<file path="config.mk">
export PLATFORM = asap7
export DESIGN_NAME = multiplier_32
export DESIGN_NICKNAME = d
export VERILOG_FILES = /design/src/rtl/multiplier_32.sv
export SDC_FILE = /design/constraint.sdc
export NUM_CORES = 1
export LEC_CHECK = 0
export ABC_CLOCK_PERIOD_IN_PS = 1895
export BUFFER_PORTS_ARGS = -buffer_cell BUFx2_ASAP7_75t_R
export CAP_MARGIN = 20
export CORE_MARGIN = 1
export CORE_UTILIZATION = 43
export CORNER = WC
export DETAILED_ROUTE_END_ITERATION = 7
export PLACE_DENSITY_LB_ADDON = 0.25
export REMOVE_ABC_BUFFERS = 1
export SLEW_MARGIN = 20
export SYNTH_ARGS = -nofsm -noshare
export SYNTH_HDL_FRONTEND = slang
export SYNTH_SLANG_ARGS = --single-unit
</file>
<file path="constraint.sdc">
# times in ps, capacitances in fF
create_clock -name clk -period 1895 [get_ports clk]
set_clock_uncertainty 10 [all_clocks]
set_input_delay 189.5 -clock clk [delete_from_list [all_inputs] [get_ports clk]]
set_output_delay 189.5 -clock clk [all_outputs]
set_load 2 [all_outputs]
</file>
<file path="src/rtl/multiplier_32.sv">
// multiplier_32 -- sequential 32x32 -> 64 shift-add multiplier.
//
// Retires one multiplier bit per enabled clock. Operands are captured on an
// accepted start, and the product is held with dne high until the next
// accepted start.
//
// Optional feature: define MULTIPLIER_32_SIGNED_EN for two's-complement
// operands. Magnitudes are multiplied and a NEG state restores the sign, which
// adds one cycle of latency.
//
// Ports:
//   clk    in   1   rising-edge clock
//   rst_n  in   1   asynchronous active-low reset
//   ena    in   1   clock enable; all state frozen while low
//   start  in   1   begin multiply (accepted in IDLE, or in DONE once dne=1)
//   a      in  32   multiplicand
//   b      in  32   multiplier
//   p      out 64   product, valid while dne=1
//   dne    out  1   product valid, held until next accepted start
//   busy   out  1   operation in progress
//
// state | meaning
// ------+-----------------------------------------------------------------
// IDLE  | reset state, waiting for start
// RUN   | 32 shift-add iterations, cnt 0..31
// NEG   | sign fix-up of the accumulator (signed build only)
// DONE  | first enabled cycle latches p and raises dne; then holds the result

module multiplier_32 (
  input  logic        clk,
  input  logic        rst_n,
  input  logic        ena,
  input  logic        start,
  input  logic [31:0] a,
  input  logic [31:0] b,
  output logic [63:0] p,
  output logic        dne,
  output logic        busy
);

  typedef enum logic [1:0] {
    S_IDLE = 2'd0,
    S_RUN  = 2'd1,
    S_NEG  = 2'd2,
    S_DONE = 2'd3
  } state_t;

  state_t      state_q, state_d;
  logic [31:0] mcand_q, mcand_d;
  logic [31:0] mplr_q,  mplr_d;
  logic [63:0] acc_q,   acc_d;
  logic [5:0]  cnt_q,   cnt_d;
  logic [63:0] p_q,     p_d;
  logic        dne_q,   dne_d;
  logic        busy_q,  busy_d;

`ifdef MULTIPLIER_32_SIGNED_EN
  logic        neg_q, neg_d;
  logic [31:0] a_mag, b_mag;
`endif

  logic        accept;
  logic [32:0] sum;

  // DONE accepts a new start only after the result has been latched (dne=1).
  // Before that, the operation is still busy.
  assign accept = ena && start &&
                  ((state_q == S_IDLE) || ((state_q == S_DONE) && dne_q));

  // Upper half of the accumulator plus the multiplicand when the current
  // multiplier bit is set; the carry becomes the new MSB after the shift.
  assign sum = {1'b0, acc_q[63:32]} + {1'b0, (mplr_q[0] ? mcand_q : 32'd0)};

`ifdef MULTIPLIER_32_SIGNED_EN
  // |-2^31| wraps to 0x80000000, which is correct as an unsigned magnitude.
  assign a_mag = a[31] ? (~a + 32'd1) : a;
  assign b_mag = b[31] ? (~b + 32'd1) : b;
`endif

  // State register
  always_ff @(posedge clk or negedge rst_n) begin
    if (!rst_n) begin
      state_q <= S_IDLE;
      mcand_q <= 32'd0;
      mplr_q  <= 32'd0;
      acc_q   <= 64'd0;
      cnt_q   <= 6'd0;
      p_q     <= 64'd0;
      dne_q   <= 1'b0;
      busy_q  <= 1'b0;
`ifdef MULTIPLIER_32_SIGNED_EN
      neg_q   <= 1'b0;
`endif
    end else begin
      state_q <= state_d;
      mcand_q <= mcand_d;
      mplr_q  <= mplr_d;
      acc_q   <= acc_d;
      cnt_q   <= cnt_d;
      p_q     <= p_d;
      dne_q   <= dne_d;
      busy_q  <= busy_d;
`ifdef MULTIPLIER_32_SIGNED_EN
      neg_q   <= neg_d;
`endif
    end
  end

  // Next-state logic
  always_comb begin
    state_d = state_q;
    if (ena) begin
      case (state_q)
        S_IDLE, S_DONE: begin
          if (accept) state_d = S_RUN;
        end
        S_RUN: begin
          if (cnt_q == 6'd31) begin
`ifdef MULTIPLIER_32_SIGNED_EN
            state_d = S_NEG;
`else
            state_d = S_DONE;
`endif
          end
        end
        S_NEG:   state_d = S_DONE;
        default: state_d = S_IDLE;
      endcase
    end
  end

  // Datapath and flag updates
  always_comb begin
    mcand_d = mcand_q;
    mplr_d  = mplr_q;
    acc_d   = acc_q;
    cnt_d   = cnt_q;
    p_d     = p_q;
    dne_d   = dne_q;
    busy_d  = busy_q;
`ifdef MULTIPLIER_32_SIGNED_EN
    neg_d   = neg_q;
`endif
    if (accept) begin
`ifdef MULTIPLIER_32_SIGNED_EN
      mcand_d = a_mag;
      mplr_d  = b_mag;
      neg_d   = a[31] ^ b[31];
`else
      mcand_d = a;
      mplr_d  = b;
`endif
      acc_d   = 64'd0;
      cnt_d   = 6'd0;
      dne_d   = 1'b0;
      busy_d  = 1'b1;
    end else if (ena) begin
      case (state_q)
        S_RUN: begin
          acc_d  = {sum, acc_q[31:1]};
          mplr_d = {1'b0, mplr_q[31:1]};
          cnt_d  = cnt_q + 6'd1;
        end
        S_NEG: begin
`ifdef MULTIPLIER_32_SIGNED_EN
          if (neg_q) acc_d = ~acc_q + 64'd1;
`endif
        end
        S_DONE: begin
          if (!dne_q) begin
            p_d    = acc_q;
            dne_d  = 1'b1;
            busy_d = 1'b0;
          end
        end
        default: ;
      endcase
    end
  end

  // Outputs
  always_comb begin
    p    = p_q;
    dne  = dne_q;
    busy = busy_q;
  end

endmodule

</file>
<file path="asap7_excerpts/config.mk">
# From asap7/config.mk (excerpt)
# The design's config.mk overrides what is set with ?=.
export DONT_USE_CELLS          = *x1p*_ASAP7* *xp*_ASAP7*
export DONT_USE_CELLS          += SDF* ICG*
export IO_PLACER_H             ?= M4
export IO_PLACER_V             ?= M5
export PLACE_DENSITY ?= 0.60
export MIN_ROUTING_LAYER       ?= M2
export MIN_CLK_ROUTING_LAYER   ?= M4
export MAX_ROUTING_LAYER       ?= M7
</file>
<file path="asap7_excerpts/tech.lef">
# From asap7/lef/asap7_tech_1x_201209.lef (excerpt)
LAYER M1
  TYPE ROUTING ;
  DIRECTION VERTICAL ;
  PITCH 0.036 ;
  WIDTH 0.018 ;
END M1
LAYER M2
  TYPE ROUTING ;
  DIRECTION HORIZONTAL ;
  WIDTH 0.018 ;
  PITCH 0.045 0.036 ;
END M2
LAYER M3
  TYPE ROUTING ;
  DIRECTION VERTICAL ;
  PITCH 0.036 ;
  WIDTH 0.018 ;
END M3
LAYER M4
  TYPE ROUTING ;
  DIRECTION HORIZONTAL ;
  PITCH 0.048 ;
  WIDTH 0.024 ;
END M4
LAYER M5
  TYPE ROUTING ;
  DIRECTION VERTICAL ;
  PITCH 0.048 ;
  WIDTH 0.024 ;
END M5
LAYER M6
  TYPE ROUTING ;
  DIRECTION HORIZONTAL ;
  PITCH 0.064 ;
  WIDTH 0.032 ;
END M6
LAYER M7
  TYPE ROUTING ;
  DIRECTION VERTICAL ;
  PITCH 0.064 ;
  WIDTH 0.032 ;
  TYPE ROUTING ;
  DIRECTION VERTICAL ;
END M7
# From asap7/lef/asap7sc7p5t_28_R_1x_220121a.lef (excerpt)
SITE asap7sc7p5t
  CLASS CORE ;
  SIZE 0.054 BY 0.270 ;
END asap7sc7p5t
</file>
<file path="asap7_excerpts/setRC.tcl">
# From asap7/setRC.tcl (excerpt)
# kohm/um and fF/um, for estimates until the routed wires are extracted.
set_layer_rc -layer M2 -resistance 4.62311E-02 -capacitance 1.84542E-01
set_layer_rc -layer M3 -resistance 3.63251E-02 -capacitance 1.53955E-01
set_layer_rc -layer M4 -resistance 2.03083E-02 -capacitance 1.89434E-01
set_layer_rc -layer M5 -resistance 1.93005E-02 -capacitance 1.71593E-01
set_layer_rc -layer M6 -resistance 1.18619E-02 -capacitance 1.76146E-01
set_layer_rc -layer M7 -resistance 1.25311E-02 -capacitance 1.47030E-01
set_wire_rc -signal -resistance 3.23151E-02 -capacitance 1.73323E-01
set_wire_rc -clock -resistance 5.13971E-02 -capacitance 1.44549E-01
</file>
<file path="asap7_excerpts/cells.lib">
/* An excerpt, not the whole library; the values are those that the flow read. It holds, for a
   selection of cell families, the type with the most total area after synthesis of run 1. Some
   cells of the worst setup path after synthesis of run 1 are included. Delay tables are given for
   some arcs of that path, cut to the rows and columns near its slews and loads. Where several
   tables fit an arc's edges, the slowest sets its delay; tables that set no delay on this path are
   left out. Units and nominal conditions, the same in each file, are given once. Other cells,
   attributes and tables are omitted. */
/* asap7/lib/NLDM/asap7sc7p5t_AO_RVT_SS_nldm_211120.lib.gz */
library (asap7sc7p5t_AO_RVT_SS_nldm_211120) {
  delay_model : table_lookup;
  capacitive_load_unit (1,ff);
  leakage_power_unit : "1pW";
  time_unit : "1ps";
  voltage_unit : "1V";
  nom_temperature : 100;
  nom_voltage : 0.63;
  operating_conditions (PVT_0P63V_100C) {
    process : 1;
    temperature : 100;
    voltage : 0.63;
  }
  lu_table_template (delay_template_7x7_x1) {
    variable_1 : input_net_transition;
    variable_2 : total_output_net_capacitance;
  }
  cell (AO21x1_ASAP7_75t_R) {
    area : 0.08748;
    leakage_power () {
      value : 1595.57;
    }
    pin (Y) {
      direction : output;
      function : "(A1 * A2) + (B)";
    }
    pin (A1) {
      direction : input;
      capacitance : 0.514506;
    }
    pin (A2) {
      direction : input;
      capacitance : 0.528252;
    }
    pin (B) {
      direction : input;
      capacitance : 0.529141;
    }
  }
  cell (AO221x1_ASAP7_75t_R) {
    area : 0.1458;
    pin (Y) {
      direction : output;
      function : "(A1 * A2) + (B1 * B2) + (C)";
      timing () {
        related_pin : "C";
        timing_sense : positive_unate;
        timing_type : combinational;
        when : "(A1 * !A2 * B1 * !B2)";
        cell_fall (delay_template_7x7_x1) {
          index_1 ("20, 40, 80");
          index_2 ("1.44, 2.88");
          values ( \
            "53.4969, 62.5718", \
            "57.9364, 67.005", \
            "66.1051, 75.2431" \
          );
        }
      }
    }
    pin (A1) {
      direction : input;
      capacitance : 0.437155;
    }
    pin (A2) {
      direction : input;
      capacitance : 0.404668;
    }
    pin (B1) {
      direction : input;
      capacitance : 0.483656;
    }
    pin (B2) {
      direction : input;
      capacitance : 0.451061;
    }
    pin (C) {
      direction : input;
      capacitance : 0.447895;
    }
  }
}
/* asap7/lib/NLDM/asap7sc7p5t_INVBUF_RVT_SS_nldm_220122.lib.gz */
library (asap7sc7p5t_INVBUF_RVT_SS_nldm_211120) {
  lu_table_template (delay_template_7x7_x1) {
    variable_1 : input_net_transition;
    variable_2 : total_output_net_capacitance;
  }
  cell (BUFx6f_ASAP7_75t_R) {
    area : 0.1458;
    pin (Y) {
      direction : output;
      function : "A";
      timing () {
        related_pin : "A";
        timing_sense : positive_unate;
        timing_type : combinational;
        cell_rise (delay_template_7x7_x1) {
          index_1 ("40, 80");
          index_2 ("2.88, 5.76, 11.52, 23.04");
          values ( \
            "32.6793, 36.4116, 43.1712, 55.8653", \
            "41.9632, 45.89, 52.7456, 65.4894" \
          );
        }
      }
    }
    pin (A) {
      direction : input;
      capacitance : 1.11924;
    }
  }
}
/* asap7/lib/NLDM/asap7sc7p5t_OA_RVT_SS_nldm_211120.lib.gz */
library (asap7sc7p5t_OA_RVT_SS_nldm_211120) {
  cell (OA21x2_ASAP7_75t_R) {
    area : 0.10206;
    leakage_power () {
      value : 2495.68;
    }
    pin (Y) {
      direction : output;
      function : "(A1 * B) + (A2 * B)";
    }
    pin (A1) {
      direction : input;
      capacitance : 0.513005;
    }
    pin (A2) {
      direction : input;
      capacitance : 0.542924;
    }
    pin (B) {
      direction : input;
      capacitance : 0.531608;
    }
  }
}
/* asap7/lib/NLDM/asap7sc7p5t_SEQ_RVT_SS_nldm_220123.lib */
library (asap7sc7p5t_SEQ_RVT_SS_nldm_220123) {
  lu_table_template (delay_template_7x7) {
    variable_1 : input_net_transition;
    variable_2 : total_output_net_capacitance;
  }
  cell (DFFASRHQNx1_ASAP7_75t_R) {
    area : 0.37908;
    leakage_power () {
      value : 4004.39;
    }
    pin (QN) {
      direction : output;
      function : "IQN";
      timing () {
        related_pin : "CLK";
        timing_sense : non_unate;
        timing_type : rising_edge;
        cell_rise (delay_template_7x7) {
          index_1 ("5, 10");
          index_2 ("2.88, 5.76");
          values ( \
            "97.0244, 119.339", \
            "98.8772, 121.191" \
          );
        }
      }
    }
    pin (CLK) {
      direction : input;
      capacitance : 0.433982;
    }
    pin (D) {
      direction : input;
      capacitance : 0.527811;
    }
    pin (RESETN) {
      direction : input;
      capacitance : 0.704025;
    }
    pin (SETN) {
      direction : input;
      capacitance : 1.02641;
    }
    ff (IQN,IQNN) {
      clear : "!SETN";
      clocked_on : "CLK";
      next_state : "!D";
      preset : "!RESETN";
    }
  }
}
/* asap7/lib/NLDM/asap7sc7p5t_SIMPLE_RVT_SS_nldm_211120.lib.gz */
library (asap7sc7p5t_SIMPLE_RVT_SS_nldm_211120) {
  lu_table_template (delay_template_7x7_x1) {
    variable_1 : input_net_transition;
    variable_2 : total_output_net_capacitance;
  }
  cell (FAx1_ASAP7_75t_R) {
    area : 0.20412;
    pin (CON) {
      direction : output;
      function : "(!A * !B) + (!A * !CI) + (!B * !CI)";
      timing () {
        related_pin : "CI";
        timing_sense : negative_unate;
        timing_type : combinational;
        when : "(!A * B)";
        cell_rise (delay_template_7x7_x1) {
          index_1 ("20, 40");
          index_2 ("1.44, 2.88, 5.76");
          values ( \
            "41.5366, 60.1928, 97.097", \
            "47.5405, 66.3862, 103.154" \
          );
        }
      }
    }
    pin (SN) {
      direction : output;
      function : "(A * B * !CI) + (A * !B * CI) + (!A * B * CI) + (!A * !B * !CI)";
    }
    pin (A) {
      direction : input;
      capacitance : 1.68142;
    }
    pin (B) {
      direction : input;
      capacitance : 1.83977;
    }
    pin (CI) {
      direction : input;
      capacitance : 1.3961;
    }
  }
  cell (NAND2x1_ASAP7_75t_R) {
    area : 0.08748;
    leakage_power () {
      value : 1019.9;
    }
    pin (Y) {
      direction : output;
      function : "(!A) + (!B)";
    }
    pin (A) {
      direction : input;
      capacitance : 0.924899;
    }
    pin (B) {
      direction : input;
      capacitance : 0.924444;
    }
  }
  cell (NOR2x1_ASAP7_75t_R) {
    area : 0.08748;
    leakage_power () {
      value : 1352.53;
    }
    pin (Y) {
      direction : output;
      function : "(!A * !B)";
    }
    pin (A) {
      direction : input;
      capacitance : 0.940205;
    }
    pin (B) {
      direction : input;
      capacitance : 0.955654;
    }
  }
  cell (OR2x2_ASAP7_75t_R) {
    area : 0.08748;
    pin (Y) {
      direction : output;
      function : "(A) + (B)";
      timing () {
        related_pin : "A";
        timing_sense : positive_unate;
        timing_type : combinational;
        cell_fall (delay_template_7x7_x1) {
          index_1 ("10, 20, 40");
          index_2 ("1.44, 2.88");
          values ( \
            "36.8618, 42.101", \
            "39.4118, 44.6492", \
            "44.2834, 49.4875" \
          );
        }
      }
    }
    pin (A) {
      direction : input;
      capacitance : 0.473034;
    }
    pin (B) {
      direction : input;
      capacitance : 0.486821;
    }
  }
}
</file>
## Word level (Yosys, flattened, before mapping)

Index checks and enable logic that the tools add are counted.

- $lt $le $gt $ge: 0
- Equal/unequal tests: 7
- Bitwise gates (word level): 2
- Shifts and indexed selects: 0
- Divide/modulo/power cells: 0
- $mul: 0
- Add/subtract/negate cells: 2
- Reductions and logical operators: 14
- Multiplexer cells: 20

Operators with widths:

| cell | count |
|---|---|
| 64-bit 2-to-1 mux | 3 |
| 32-bit 2-to-1 mux | 4 |
| 32-bit by 32-bit adder with 33-bit output | 1 |
| 6-bit 2-to-1 mux | 3 |
| 1-bit 2-to-1 mux | 7 |
| 6-bit by 1-bit adder with 6-bit output (second input constant) | 1 |
| 6-bit by 5-bit == test with 1-bit output (second input constant) | 1 |
| 2-bit one-hot mux with 3 select lines | 1 |
| 3-bit AND reduction | 2 |
| 2-bit nonzero test | 3 |
| 2-bit == test (second input constant) | 2 |
| 2-bit 2-to-1 mux | 2 |
| 2-bit inequality test (second input constant) | 2 |
| 2-bit AND reduction | 2 |
| 4-bit AND reduction | 1 |
| 1-bit logical AND | 3 |
| 2-bit by 1-bit == test with 1-bit output (second input constant) | 1 |
| 2-bit logical NOT | 1 |
| 2-bit by 1-bit inequality test with 1-bit output (second input constant) | 1 |
| 1-bit inverter | 2 |
| 2-bit OR reduction | 1 |
| 1-bit logical OR | 1 |

- Latch bits: 0
- Flip-flop bits (word level): 202
- Word-level logic and storage cells: 53
- Memories: 0
- Output and inout port bits: 66
- Bits in writable memories: 0
- Input bits: 68
- Memory bits (read-only): 0

## Logic depth before layout (Yosys ltp)

Gate-level depths: netlist of run 1.

- Word-level depth: 6
- Depth in mapped cells: 15
- Gate-level depth less buffers: 11

## Worst setup path after synthesis of run 1

OpenSTA, ideal clock, no wires.

- Path kind: reg2reg
- Start: register mplr_q[0]
- End: register acc_q[53]
- Clock period less this slack: 850.2 ps
- Cell stages (with the launch flop): 16
- Data arrival time: 807.2 ps
- Required time: 1852.0 ps
- Setup time: 33.0 ps
- Path buffers: 5
- Slack: 1044.8 ps
- Cells stage by stage: DFFASRHQNx1 -> BUFx6f -> BUFx4f -> BUFx3 -> BUFx2 -> NOR2x1 -> FAx1 -> NOR3x1 -> AO221x1 -> OR2x2 -> AO32x1 -> OA211x2 -> AO21x1 -> XOR2x2 -> AO32x1 -> BUFx3

- Longest elaborated chain between the ends: 5

Ends and longest elaborated chain:

| what | line | RTL |
|---|---|---|
| from (decl) | 50 | `logic [31:0] mplr_q, mplr_d;` |
| from (signal assigned) | 97 | `mplr_q <= mplr_d;` |
| 32-bit 2-to-1 mux | 72 | `assign sum = {1'b0, acc_q[63:32]} + {1'b0, (mplr_q[0] ? mcand_q : 32'd0)};` |
| 32-bit by 32-bit adder with 33-bit output | 72 |  |
| 64-bit 2-to-1 mux | 158 | `case (state_q)` |
| 64-bit 2-to-1 mux | 157 | `end else if (ena) begin` |
| 64-bit 2-to-1 mux | 144 | `if (accept) begin` |
| to (signal assigned) | 86 | `acc_q <= 64'd0;` |
| to (signal assigned) | 98 | `acc_q <= acc_d;` |
| to (decl) | 51 | `logic [63:0] acc_q, acc_d;` |

Every way passes these cells. The select of a mux whose other input is x is not followed.
A chain may end at the register's enable or synchronous reset.

## Worst setup path after layout of run 1

Same ends and word-level chain as after synthesis.

## The excerpt's cells in the synthesized netlist of run 1

Cells by type:

| cell | count | total area (um^2) |
|---|---|---|
| DFFASRHQNx1 | 202 | 76.574 |
| AO21x1 | 114 | 9.973 |
| NAND2x1 | 113 | 9.885 |
| OA21x2 | 77 | 7.859 |
| NOR2x1 | 75 | 6.561 |
| OR2x2 | 23 | 2.012 |
| AO221x1 | 7 | 1.021 |
| FAx1 | 1 | 0.204 |
| BUFx6f | 1 | 0.146 |
| other types (38) | 623 | 63.044 |
| total | 1236 | 177.278 |

## Slew, load and delay along the worst setup path after synthesis of run 1

OpenSTA, ideal clock, no wires.

- Path kind: reg2reg
- Launch clock arrival: 0.0 ps

Arcs:

| cell | timing arc | edge in and out | input transition (ps) | output load (fF) | arc delay (ps) | arrival at the output (ps) |
|---|---|---|---|---|---|---|
| DFFASRHQNx1 | CLK to QN | rise to rise | 0.0 | 3.87 | 102.9 | 102.9 |
| BUFx6f | A to Y | rise to rise | 75.5 | 8.56 | 48.2 | 151.0 |
| BUFx4f | A to Y | rise to rise | 28.3 | 6.76 | 38.4 | 189.5 |
| BUFx3 | A to Y | rise to rise | 30.1 | 7.34 | 44.4 | 233.9 |
| BUFx2 | A to Y | rise to rise | 40.9 | 8.08 | 59.4 | 293.3 |
| NOR2x1 | B to Y | rise to fall | 62.7 | 1.40 | 30.8 | 324.1 |
| FAx1 | CI to CON | fall to rise | 33.0 | 3.66 | 74.1 | 398.2 |
| NOR3x1 | C to Y | rise to fall | 133.5 | 0.45 | 48.0 | 446.2 |
| AO221x1 | C to Y | fall to fall | 44.6 | 1.75 | 60.8 | 507.0 |
| OR2x2 | A to Y | fall to fall | 29.5 | 0.43 | 38.1 | 545.1 |
| AO32x1 | A3 to Y | fall to fall | 12.7 | 2.77 | 60.0 | 605.1 |
| OA211x2 | A1 to Y | fall to fall | 38.1 | 1.83 | 58.1 | 663.1 |
| AO21x1 | A1 to Y | fall to fall | 26.5 | 0.89 | 37.0 | 700.2 |
| XOR2x2 | B to Y | fall to rise | 17.1 | 0.43 | 48.1 | 748.2 |
| AO32x1 | A3 to Y | rise to rise | 13.2 | 0.59 | 34.2 | 782.4 |
| BUFx3 | A to Y | rise to rise | 20.1 | 0.53 | 24.8 | 807.2 |

- Data arrival time: 807.2 ps
- Required time: 1852.0 ps
- Slack: 1044.8 ps

==> out/summary.log, run 1 <==
[outcome] outcome finished, final reports clean
[worst_hold_path] type of the most critical hold path input pin to async pin
[placed_design] post-detailed-placement half-perimeter wirelength 2500 µm
[route] post-detailed-route DRC marker count 0
[yosys] proportion of netlist area held by the largest area contributor 43.2%
[clocking] number of buffers added by the clock tree synthesis step 27
[yosys] distinct cell type count after synthesis 47
[worst_setup_path] Critical path origin mplr_q[0]
[sta] period utilization 44.5%
[global_routing] M4 Resource Use GR 2.48%
[global_routing] remaining global-route overflow 0
[global_routing] global routing's busiest layer M2
[yosys] post-synth top area cell DFFASRHQNx1
[job] number of maximum-capacitance violations 0
[power] sum of internal, switching and leakage power 0.680 mW
[power] Max rail drop VDD 0.928 mV
[power] P_leak 1860 nW
[power] share of power burned in the clock network 14.3%
[clocking] TritonCTS clock tree done
[power] reported net switching power 0.257 mW
[global_routing] Total GRT Usage 8.62%
[worst_setup_path] CP startpoint kind flop
[die] area of the placeable core 405 µm²
[route] WL per Instance 2.15 µm
[clocking] CTS HTree Levels 1
[yosys] cell count after synthesis 1,236
[yosys] flop and latch count out of synthesis 202
[die] die area 497 µm²
[sta] Tmin final 843 ps
[sta] unrepaired setup endpoints after global routing no
[sta] final count of pins violating max slew 0
[clocking] Worst-Skew Late Latency 150 ps
[clocking] clock-pin slew on the worst setup and hold paths 25 ps
[power] Sequential Power Share 33.1%
[placed_design] # port buffers 133
[power] power per standard cell area 3370 nW/µm²
[clocking] post-cts gate resize count 0
[route] remaining number of nets flagged by the antenna check after routing 0
[clocking] clk sink count 202
[die] chip height 22.3 µm
[route] number of DRC markers after the initial detailed-route iteration 352
[sta] total of endpoints with negative setup slack in the final report 0
[die] Site Rows 74
[global_routing] global-route wire length before repair 5710 µm
[power] Int Power 0.421 mW
[yosys] sequential share of the synthesized area 43.2%
[layout] final-layout fill cell count 2,124
[die] ports placed on the boundary 134
[worst_setup_path] reg-to-reg slack, setup 1052 ps
[global_routing] largest net degree at the start of global routing 91
[sta] Max Clock Freq 1190 MHz
[layout] sequential cell area in the final layout 76.6 µm²
[layout] combined area of the multi-input logic cells 85.8 µm²
[worst_setup_path] CP arrival 944 ps
[layout] area added between synthesis and finish 14.0%
[layout] final standard cell count with taps included and fillers excluded 1,677
[sta] Final Hold Violating Endpoints 0
[placed_design] number of placed instances, taps included 1,622
[sta] Slew Limit Headroom 22.7%
[sta] Worst Max-Slew Pin Slew 247 ps
[power] switching fraction of total power 37.8%
[layout] count of antenna diodes in the layout 0
[worst_setup_path] R2R Path Start mplr_q[0]
[yosys] Post-Synthesis Cell Area 177 µm²
[global_routing] global-route M3 utilization 16.8%
[layout] Post-layout nets 1,578
[global_routing] via count of the first global-routing pass 10,900
[die] Starting Density 43.8%
[worst_setup_path] Worst Reg-to-Reg Cells 12
[sta] setup TNS after final layout 0 ps
[worst_setup_path] maximum fanout count along the critical path 75
[route] vias after detailed routing 12,000
[yosys] ys flop type DFFASRHQNx1
[worst_setup_path] reg-to-reg critical path endpoint acc_q[53]
[global_routing] M2 track utilization from global routing 21.3%
[route] total wire length after detailed routing 3600 µm
[yosys] Area contributors post-synth DFFASRHQNx1, AO21x1, NAND2x1
[worst_setup_path] WS Path Type flop to flop
[yosys] library cell with the highest instance count after synthesis DFFASRHQNx1
[layout] share of post-route cells with drive strength above 1 30.7%
[clocking] CTS Root Buffer Type BUFx4
[die] floorplan die width 22.3 µm
[worst_setup_path] CP endpoint kind flop
[clocking] cts hold-fix bufs 0
[yosys] mean area per synthesized cell 0.143 µm²
[route] Pre-antenna DRT Iters 4
[yosys] share of async-settable or async-resettable flops after synthesis 100%
[yosys] top post-synthesis cells by count DFFASRHQNx1, INVx1, AO21x1
[placed_design] last weighted congestion value of the routability-driven placer 0.582
[power] combinational share of power 52.6%
[yosys] yosys warns 1
[worst_setup_path] required time reported for the critical path endpoint 1996 ps
[route] vias per cell 7.18
[clocking] number of buffers added for setup after CTS 0
[clocking] CTS Buffer Depth 3
-- worst max-delay path by stage --
| stage | endpoint | slack [ps] | cells after the start |
|---|---|---|---|
| floorplan | acc_q[53] | 700 | 8 |
| global placement | acc_q[53] | 1073 | 12 |
| detailed placement | acc_q[53] | 1062 | 12 |
| CTS | acc_q[53] | 1053 | 12 |
| global route | acc_q[53] | 1030 | 12 |
| finish | acc_q[53] | 1052 | 12 |
-- power groups by stage --
stage	Clock [mW]	Sequential [mW]	Combinational [mW]
CTS	0.0988	0.226	0.357
detailed placement	0	0.227	0.355
finish	0.0972	0.225	0.358
global route	0.103	0.230	0.376
global placement	0	0.227	0.353
floorplan	0	0.224	0.304
-- cell usage in the layout (no fill, tap or decap), types with 7 or more instances in the layout --
| cell type | count |
|---|---|
| AOI211x1 | 7 |
| INVx1 | 140 |
| AO221x1 | 7 |
| MAJx2 | 17 |
| AOI21x1 | 13 |
| TIEHIx1 | 202 |
| AO21x1 | 113 |
| AND2x2 | 29 |
| XNOR2x2 | 34 |
| OAI22x1 | 45 |
| OA22x2 | 7 |
| OA211x2 | 37 |
| BUFx2 | 143 |
| AND4x1 | 8 |
| NOR2x1 | 75 |
| BUFx10 | 9 |
| NAND2x1 | 113 |
| XOR2x2 | 20 |
| BUFx8 | 32 |
| OR2x2 | 23 |
| AO31x2 | 12 |
| AO32x1 | 25 |
| OR3x1 | 25 |
| OA21x2 | 77 |
| AND3x1 | 35 |
| OAI21x1 | 22 |
| DFFASRHQNx1 | 202 |
-- metrics by stage --
| stage | hold WS, ps | area [µm²] | setup slack, ps | utilization (%) |
|---|---|---|---|---|
| finish | 41.7 | 202 | 1052 | 49.9 |
| global route | 37.8 | 202 | 1030 | 49.9 |
| CTS | 45.6 | 200 | 1053 | 49.5 |
| detailed placement | 73.7 | 193 | 1062 | 47.6 |
| global placement | 72.2 | 193 | 1073 | 47.6 |
| floorplan | 69.7 | 177 | 700 | - |
-- critical path, stage by stage, from the launching register on --
cell,delay (ps)
DFFASRHQNx1,81
BUFx5,117
OR3x1,65
INVx1,26
FAx1,84
NOR3x1,53
AO221x1,66
OR2x2,41
AO32x1,66
OA211x2,65
AO21x1,39
XOR2x2,49
AO32x1,34
-- kinds of logic (layout without fill, tap and decap cells) --
| family | count (synthesis) | in the layout | synth area share (%) |
|---|---|---|---|
| compound gates | 380 | 380 | 24.9 |
| simple gates | 327 | 327 | 16.7 |
| buf+inv | 249 | 341 | 8.41 |
| flops | 202 | 202 | 43.2 |
| xor+xnor | 59 | 59 | 5.38 |
| fa+ha+maj | 18 | 18 | 1.37 |
| other cells | 1 | 202 | 0.0247 |
-- final cells by class --
type                       instances  share of cell area [%]
clock buffer                      45                    3.69
clock inverter                     4                   0.144
inverter                         140                    3.03
multi-input combinational        784                    42.4
sequential                       202                    37.9
tap                              148                    2.14
tie                              202                    4.37
timing repair buffer             152                    6.29
-- flip-flops by register name (all words and copies together), names as in the netlist --
signal,flops
cnt_q,6
acc_q,64
state_q,2
dne,1
mcand_q,32
p,64
mplr_q,32
busy,1
-- per-layer routing --
metal	share of wire, %	wire length [µm]
M5	2.9	106
M3	47	1710
M6	0	0
M2	40	1460
M4	9.1	326
M7	0	0
Note: power is estimated with default switching activity, not from simulation.
==> inputs of run 2 (changes only) <==
--- a/config.mk
+++ b/config.mk
@@ -5,7 +5,7 @@
 export SDC_FILE = /design/constraint.sdc
 export NUM_CORES = 1
 export LEC_CHECK = 0
-export ABC_CLOCK_PERIOD_IN_PS = 1895
+export ABC_CLOCK_PERIOD_IN_PS = 880
 export BUFFER_PORTS_ARGS = -buffer_cell BUFx2_ASAP7_75t_R
 export CAP_MARGIN = 20
 export CORE_MARGIN = 1
==> constraint.sdc (replaced) <==
# times in ps, capacitances in fF
create_clock -name clk -period 880 [get_ports clk]
set_clock_uncertainty 10 [all_clocks]
set_input_delay 88 -clock clk [delete_from_list [all_inputs] [get_ports clk]]
set_output_delay 88 -clock clk [all_outputs]
set_load 2 [all_outputs]
==> run 2 against run 1 <==
- sequential cell count stayed put
- sequential power is 120% higher
- first-iteration DRC count is 5.7% lower
- cell count is 7.9% higher
- hold slack worse by 39 ps
- non-clock buffer count is 134 higher
- critical path depth is 1 lower
- power is 110% higher
- die area stayed put
- wire length is 3.0% higher
- critical path type unchanged
- highest routed layer unchanged
==> out/summary.log, run 2 (synthesized netlist as in run 1, its figures left out) <==
[outcome] outcome finished, final reports clean
[clocking] Worst-Skew Late Latency 148 ps [-2 ps]
[worst_setup_path] reg-to-reg critical path endpoint acc_q[53]
[worst_setup_path] Largest delay share family, worst path compound AO/OA/AOI/OAI gates
[placed_design] post-detailed-placement half-perimeter wirelength 2560 µm [+2.4%]
[worst_setup_path] CP endpoint kind flop
[power] Max rail drop VDD 1.99 mV [+110%]
[worst_setup_path] maximum fanout count along the critical path 4 [-95%]
[route] total wire length after detailed routing 3710 µm [+3.0%]
[sta] Slew Limit Headroom 23.8% [+1.0 points]
[route] vias per cell 6.96 [-3.1%]
[worst_setup_path] slowest cell on the critical path DFFASRHQNx1
[worst_setup_path] CP startpoint kind flop
[worst_setup_path] combined buffer and inverter count along the critical path 1 [-1]
[placed_design] post-detailed-placement cell area 193 µm² [+0.36%]
[layout] count of antenna diodes in the layout 0 [unchanged]
[layout] final-layout fill cell count 2,119 [-0.24%]
[placed_design] # port buffers 133 [unchanged]
[clocking] CTS Buffer Depth 3 [unchanged]
[worst_setup_path] CP arrival 815 ps [-129 ps]
[sta] total of endpoints with negative setup slack in the final report 0 [unchanged]
[sta] Max Clock Freq 1400 MHz [+18%]
[layout] share of post-route cells with drive strength above 1 36.2% [+5.5 points]
[clocking] clock-pin slew on the worst setup and hold paths 23 ps [-2 ps]
[sta] unrepaired setup endpoints after global routing no
[worst_hold_path] type of the most critical hold path input pin to async pin
[die] ports placed on the boundary 134 [unchanged]
[worst_setup_path] WS Path Type flop to flop
[worst_setup_path] Crit path largest cell delay 108 ps [-9 ps]
[die] area of the placeable core 405 µm² [unchanged]
[sta] Worst Slack Setup Final 165 ps [-887 ps]
[sta] Tmin final 715 ps [-128 ps]
[route] remaining number of nets flagged by the antenna check after routing 0 [unchanged]
[power] P_leak 1970 nW [+6.2%]
[worst_setup_path] cells along the critical path OR3x1, INVx1, FAx1, NOR3x1, AO221x1, OR2x2, AO32x1, OA211x2, AO21x1, XOR2x2, AO32x1
[sta] setup TNS after final layout 0 ps [unchanged]
[die] chip height 22.3 µm [unchanged]
[global_routing] Total GRT Usage 8.87% [+0.26 points]
[die] Starting Density 43.8% [unchanged]
[die] Site Rows 74 [unchanged]
[clocking] CTS HTree Levels 1 [unchanged]
[global_routing] global-route wire length before repair 5900 µm [+3.4%]
[route] WL per Instance 2.05 µm [-4.5%]
[sta] period utilization 81.3% [+37 points]
[route] post-detailed-route DRC marker count 0 [unchanged]
[global_routing] via count of the first global-routing pass 11,700 [+7.7%]
[worst_setup_path] reg-to-reg slack, setup 165 ps [-887 ps]
[route] vias after detailed routing 12,600 [+4.6%]
[sta] final count of pins violating max slew 0 [unchanged]
[layout] utilization after layout 52.1% [+2.2 points]
[global_routing] largest net degree at the start of global routing 83 [-8.8%]
[layout] Post-layout nets 1,712 [+8.5%]
[sta] Worst Max-Slew Pin Slew 244 ps [-3.23 ps]
[layout] most frequent cells in the layout BUFx2, DFFASRHQNx1, TIEHIx1, INVx1
[placed_design] last weighted congestion value of the routability-driven placer 0.568 [-2.5%]
[worst_setup_path] Critical Path Most Common Cell AO32x1
[worst_setup_path] required time reported for the critical path endpoint 979 ps [-1017 ps]
[route] number of DRC markers after the initial detailed-route iteration 332 [-5.7%]
[job] number of maximum-capacitance violations 0 [unchanged]
[clocking] clk sink count 202 [unchanged]
[die] die area 497 µm² [unchanged]
[clocking] number of buffers added by the clock tree synthesis step 27 [unchanged]
[route] Pre-antenna DRT Iters 3 [-1]
[clocking] TritonCTS clock tree done
[worst_setup_path] Worst Reg-to-Reg Cells 11 [-1]
[power] power per standard cell area 6890 nW/µm² [+100%]
[global_routing] remaining global-route overflow 0 [unchanged]
[sta] Final Hold Violating Endpoints 0 [unchanged]
[layout] most common library cell in the layout ignoring fill and taps BUFx2
[layout] area added between synthesis and finish 19.0%
[clocking] CTS Root Buffer Type BUFx4
[placed_design] placement-stage worst setup slack 179 ps [-884 ps]
[die] floorplan die width 22.3 µm [unchanged]
[layout] area of all placed cells without fillers 211 µm² [+4.4%]
[worst_setup_path] R2R Path Start acc_q[32]
-- run 2: cell types whose count changed in the layout (fill, tap and decap cells not counted), sizes merged --
cell  delta
INV      -1
BUF    +134
-- run 2: where the power goes --
group	switching, mW	internal [mW]	leakage (nW)
clock network	0.0777	0.114	128
logic	0.355	0.419	1340
registers	0.120	0.365	500
total	0.553	0.898	1970
-- run 2: worst reg2reg max path: stages, from the launching register on --
cell and delay [ps]:
DFFASRHQNx1 108, OR3x1 42, INVx1 24, FAx1 82
NOR3x1 51, AO221x1 64, OR2x2 40, AO32x1 65
OA211x2 66, AO21x1 40, XOR2x2 49, AO32x1 34
-- run 2: layout make-up --
cell class,instances,area [µm²],area share [%]
clock buffer,45,6.82,3.24
clock inverter,3,0.219,0.104
inverter,140,6.12,2.90
multi-input combinational,784,85.8,40.7
sequential,202,76.6,36.3
tap,148,4.32,2.05
tie,202,8.84,4.19
timing repair buffer,286,22.3,10.6
-- run 2: how the worst max path moves through the flow --
stage / from / endpoint / slack, ps / cells after the start
final: acc_q[32] / acc_q[53] / 165 / 11
after global routing: acc_q[32] / acc_q[53] / 140 / 11
after CTS: acc_q[32] / acc_q[53] / 166 / 11
after detailed placement: acc_q[32] / acc_q[53] / 179 / 11
after global placement: acc_q[32] / acc_q[53] / 186 / 11
after floorplan: mplr_q[0] / acc_q[53] / -315 / 8
-- run 2: per-layer routing --
metal	vias to the layer above	GRT usage, %	wire length [µm]
M7	-	0	0
M6	0	0	0
M5	0	1.49	89
M4	92	2.32	312
M3	601	18.2	1840
M2	7123	21.3	1460
M1	4774	-	-
-- run 2: per-stage QoR --
| stage | power, mW | cells | hold slack, ps |
|---|---|---|---|
| after floorplan | 1.13 | 1328 | 49.8 |
| after global placement | 1.25 | 1625 | 71.6 |
| after detailed placement | 1.25 | 1627 | 75.1 |
| after CTS | 1.46 | 1802 | 2.62 |
| after global routing | 1.51 | 1810 | 0.114 |
| final | 1.45 | 1810 | 2.36 |
-- run 2: what timing repair did --
action | in CTS | in global routing
endpoints found under the hold margin | 145 | 6
setup buffers | 0 | 0
hold buffers | 127 | 6
==> inputs of run 3 (changes only) <==
--- a/config.mk
+++ b/config.mk
@@ -5,7 +5,8 @@
 export SDC_FILE = /design/constraint.sdc
 export NUM_CORES = 1
 export LEC_CHECK = 0
-export ABC_CLOCK_PERIOD_IN_PS = 880
+export ABC_AREA = 1
+export ABC_CLOCK_PERIOD_IN_PS = 590
 export BUFFER_PORTS_ARGS = -buffer_cell BUFx2_ASAP7_75t_R
 export CAP_MARGIN = 20
 export CORE_MARGIN = 1
==> constraint.sdc (replaced) <==
# times in ps, capacitances in fF
create_clock -name clk -period 590 [get_ports clk]
set_clock_uncertainty 10 [all_clocks]
set_input_delay 59 -clock clk [delete_from_list [all_inputs] [get_ports clk]]
set_output_delay 59 -clock clk [all_outputs]
set_load 2 [all_outputs]
==> run 3 against run 2 <==
- fmax rose by 23%
- area after synthesis grew 2.3%
- synthesized cell count grew 11%
- non-clock buffer count up 128
- sequential power is 5.1% higher
- hold slack improved by 8.0 ps
- sequential cell count is the same
- setup slack lost 160 ps
- largest cell class unchanged
- largest power group unchanged
==> out/summary.log, run 3 <==
[outcome] outcome finished, final reports clean
[die] chip height 22.5 µm [+1.0%]
[route] remaining number of nets flagged by the antenna check after routing 0 [unchanged]
[route] post-detailed-route DRC marker count 0 [unchanged]
[sta] Tmin final 584 ps [-132 ps]
[worst_setup_path] CP endpoint acc_q[56]
[yosys] cell count after synthesis 1,369 [+11%]
[worst_setup_path] WS Path Type flop to flop
[global_routing] via count of the first global-routing pass 12,600 [+7.1%]
[yosys] proportion of netlist area held by the largest area contributor 42.2% [-0.96 points]
[sta] final count of pins violating max slew 0 [unchanged]
[sta] total of endpoints with negative setup slack in the final report 0 [unchanged]
[layout] count of antenna diodes in the layout 0 [unchanged]
[yosys] Simple-Gate Fraction of Synth Area 19.8% [+3.1 points]
[die] Starting Density 43.8% [-0.066 points]
[yosys] top post-synthesis cells by count INVx1, DFFASRHQNx1, NOR2x1
[global_routing] largest net degree at the start of global routing 66 [-20%]
[worst_setup_path] required time reported for the critical path endpoint 690 ps [-289 ps]
[yosys] Adder-Cell Fraction of Synth Area 0.113% [-1.3 points]
[route] WL per Instance 1.81 µm [-12%]
[route] total wire length after detailed routing 3760 µm [+1.4%]
[yosys] yosys warns 1 [unchanged]
[worst_setup_path] slowest cell on the critical path DFFASRHQNx1
[worst_setup_path] cells along the critical path BUFx6f, BUFx3, NOR3x2, NOR2x1, NAND2x1, OAI21x1, INVx3, OAI21x1, NAND2x1, NAND2x1, AND2x2, OAI21x1
[yosys] distinct cell type count after synthesis 30 [-36%]
[route] Pre-antenna DRT Iters 4 [+1]
[worst_setup_path] maximum fanout count along the critical path 14 [+10]
[die] ports placed on the boundary 134 [unchanged]
[clocking] clock-pin slew on the worst setup and hold paths 23 ps [about the same]
[layout] most common library cell in the layout ignoring fill and taps BUFx2
[layout] most frequent cells in the layout BUFx2, INVx1, DFFASRHQNx1, TIEHIx1, NOR2x1
[power] Max rail drop VDD 2.78 mV [+39%]
[layout] utilization after layout 54.3% [+2.1 points]
[yosys] library cell with the highest instance count after synthesis INVx1
[route] vias after detailed routing 13,100 [+4.2%]
[power] sum of internal, switching and leakage power 1.84 mW [+26%]
[route] number of DRC markers after the initial detailed-route iteration 309 [-6.9%]
[worst_setup_path] Worst Reg-to-Reg Cells 12 [+1]
[sta] Max Clock Freq 1710 MHz [+23%]
[worst_setup_path] CP endpoint kind flop
[sta] unrepaired setup endpoints after global routing yes
[route] vias per cell 6.31 [-9.3%]
[worst_hold_path] type of the most critical hold path input pin to flop
[layout] share of post-route cells with drive strength above 1 32.7% [-3.5 points]
[die] area of the placeable core 414 µm² [+2.4%]
[yosys] post-synth top area cell DFFASRHQNx1
[sta] Worst Max-Slew Pin Slew 235 ps [-9.46 ps]
[yosys] share of async-settable or async-resettable flops after synthesis 100% [unchanged]
[yosys] largest family of logic cells by synthesized area compound AO/OA/AOI/OAI gates
[power] Sequential Power Share 27.9% [-5.5 points]
[clocking] clk sink count 202 [unchanged]
[yosys] ys flop type DFFASRHQNx1
[worst_setup_path] CP startpoint kind flop
[clocking] CTS Root Buffer Type BUFx4
[clocking] Worst-Skew Late Latency 148 ps [about the same]
[sta] Final Hold Violating Endpoints 0 [unchanged]
[layout] Post-layout nets 1,985 [+16%]
[placed_design] # port buffers 133 [unchanged]
[global_routing] global-route wire length before repair 6090 µm [+3.2%]
[sta] period utilization 98.9% [+18 points]
[power] share of power burned in the clock network 15.5% [+2.3 points]
[layout] combined area of the multi-input logic cells 86.9 µm² [+1.3%]
[job] number of maximum-capacitance violations 0 [unchanged]
[power] reported net switching power 0.770 mW [+39%]
[worst_setup_path] reg-to-reg slack, setup 6 ps [-158 ps]
[worst_setup_path] R2R Path Start mplr_q[0]
[power] P_leak 2270 nW [+15%]
[yosys] xor/xnor share of the synthesized area 3.18% [-2.2 points]
[yosys] share of the synthesized area in compound gates (AO/OA/AOI/OAI) 24.8% [-0.16 points]
[clocking] number of buffers added by the clock tree synthesis step 26 [-3.7%]
[worst_setup_path] CP arrival 683 ps [-131 ps]
[layout] area of all placed cells without fillers 225 µm² [+6.7%]
[power] Int Power 1.06 mW [+18%]
[global_routing] Total GRT Usage 9.00% [+0.13 points]
[yosys] flop and latch count out of synthesis 202 [unchanged]
[yosys] sequential share of the synthesized area 42.2% [-0.96 points]
[placed_design] last weighted congestion value of the routability-driven placer 0.563 [-0.83%]
[layout] final-layout fill cell count 2,225 [+5.0%]
[yosys] Post-Synthesis Cell Area 181 µm² [+2.3%]
[power] power per standard cell area 8160 nW/µm² [+18%]
[die] floorplan die width 22.5 µm [+1.0%]
[clocking] CTS HTree Levels 1 [unchanged]
[clocking] TritonCTS clock tree done
[die] die area 508 µm² [+2.1%]
[worst_setup_path] reg-to-reg critical path endpoint acc_q[56]
[placed_design] post-detailed-placement half-perimeter wirelength 2680 µm [+4.8%]
[worst_setup_path] Crit path largest cell delay 112 ps [+3 ps]
[placed_design] post-detailed-placement cell area 200 µm² [+3.7%]
[clocking] CTS Buffer Depth 3 [unchanged]
[sta] Slew Limit Headroom 26.7% [+3.0 points]
[global_routing] remaining global-route overflow 0 [unchanged]
[layout] area added between synthesis and finish 24.1%
[layout] sequential cell area in the final layout 76.6 µm² [unchanged]
[yosys] Area contributors post-synth DFFASRHQNx1, NOR2x1, AO21x1
[yosys] mean area per synthesized cell 0.132 µm² [-7.7%]
[worst_setup_path] Critical path origin mplr_q[0]
[power] switching fraction of total power 41.9% [+3.9 points]
[power] combinational share of power 56.6% [+3.3 points]
[die] Site Rows 75 [+1.4%]
[run 3: cell types whose count changed after synthesis, moves of 30 or more]
cell	before	now
OAI22x1	45	10
AO21x1	114	146
INVx1	140	227
OA211x2	37	0
XNOR2x2	34	0
OAI21x1	22	84
AOI21x1	13	85
NOR2x1	75	194
AND3x1	35	5
[run 3: kinds of logic (layout without fill, tap and decap cells)]
family          after synthesis  after routing
other cells                   1            202
compound gates              426            426
flops                       202            202
simple gates                375            375
fa+ha+maj                     1              1
buf+inv                     328            688
xor+xnor                     36             36
[run 3: layout make-up]
| cell class | count | share of cell area, % |
|---|---|---|
| sequential | 202 | 34.0 |
| timing repair buffer | 414 | 13.9 |
| tie | 202 | 3.93 |
| tap | 150 | 1.94 |
| inverter | 232 | 4.58 |
| multi-input combinational | 838 | 38.6 |
| clock buffer | 42 | 3.03 |
[run 3: worst min path at each step]
stage	to	from	slack, ps	cells after the start
floorplan	acc_q[0]	rst_n	21	0
global placement	acc_q[32]	acc_q[32]	75	1
detailed placement	acc_q[32]	acc_q[32]	75	1
CTS	mplr_q[4]	b[4]	0.3	5
global route	mcand_q[22]	a[22]	0.2	5
finish	mcand_q[20]	a[20]	10	5
[run 3: worst max-delay path: cells and delay by family, from the launching register on]
| kind | cells | cell delay [ps] |
|---|---|---|
| buf+inv | 3 | 131 |
| simple gates | 6 | 205 |
| compound gates | 3 | 84 |
| flops | 1 | 112 |
[run 3: what timing repair did]
item | CTS | global route
setup buffers | 1 | 3
endpoints found under the hold margin | 133 | 34
hold buffers | 200 | 34
setup endpoints to repair | 9 | 13
pin swaps | 0 | 6
[run 3: per-stage QoR]
stage / instances / setup TNS (ps) / worst slack [ps] / hold slack (ps)
detailed placement: 1800 / -20.4 / -7.94 / 74.5
CTS: 2043 / 0 / 5.08 / 0.260
global route: 2080 / -46.4 / -9.87 / 0.199
finish: 2080 / 0 / 6.40 / 10.3
global placement: 1800 / 0 / 4.96 / 74.5
floorplan: 1474 / -66033 / -434 / 20.8
[run 3: metal layers]
metal	track usage, %	wire [µm]	share of wire, %
M2	21.6	1500	40
M3	18.5	1860	49
M4	1.96	284	7.6
M5	1.88	117	3.1
M6	0	0	0
M7	0	0	0
[run 3: power groups by stage]
stage                     Sequential (mW)  Clock (mW)  Combinational (mW)
after detailed placement            0.517           0               0.954
after floorplan                     0.523           0               0.805
after CTS                           0.512       0.290                1.03
final                               0.511       0.285                1.04
after global routing                0.519       0.302                1.10
after global placement              0.517           0               0.946
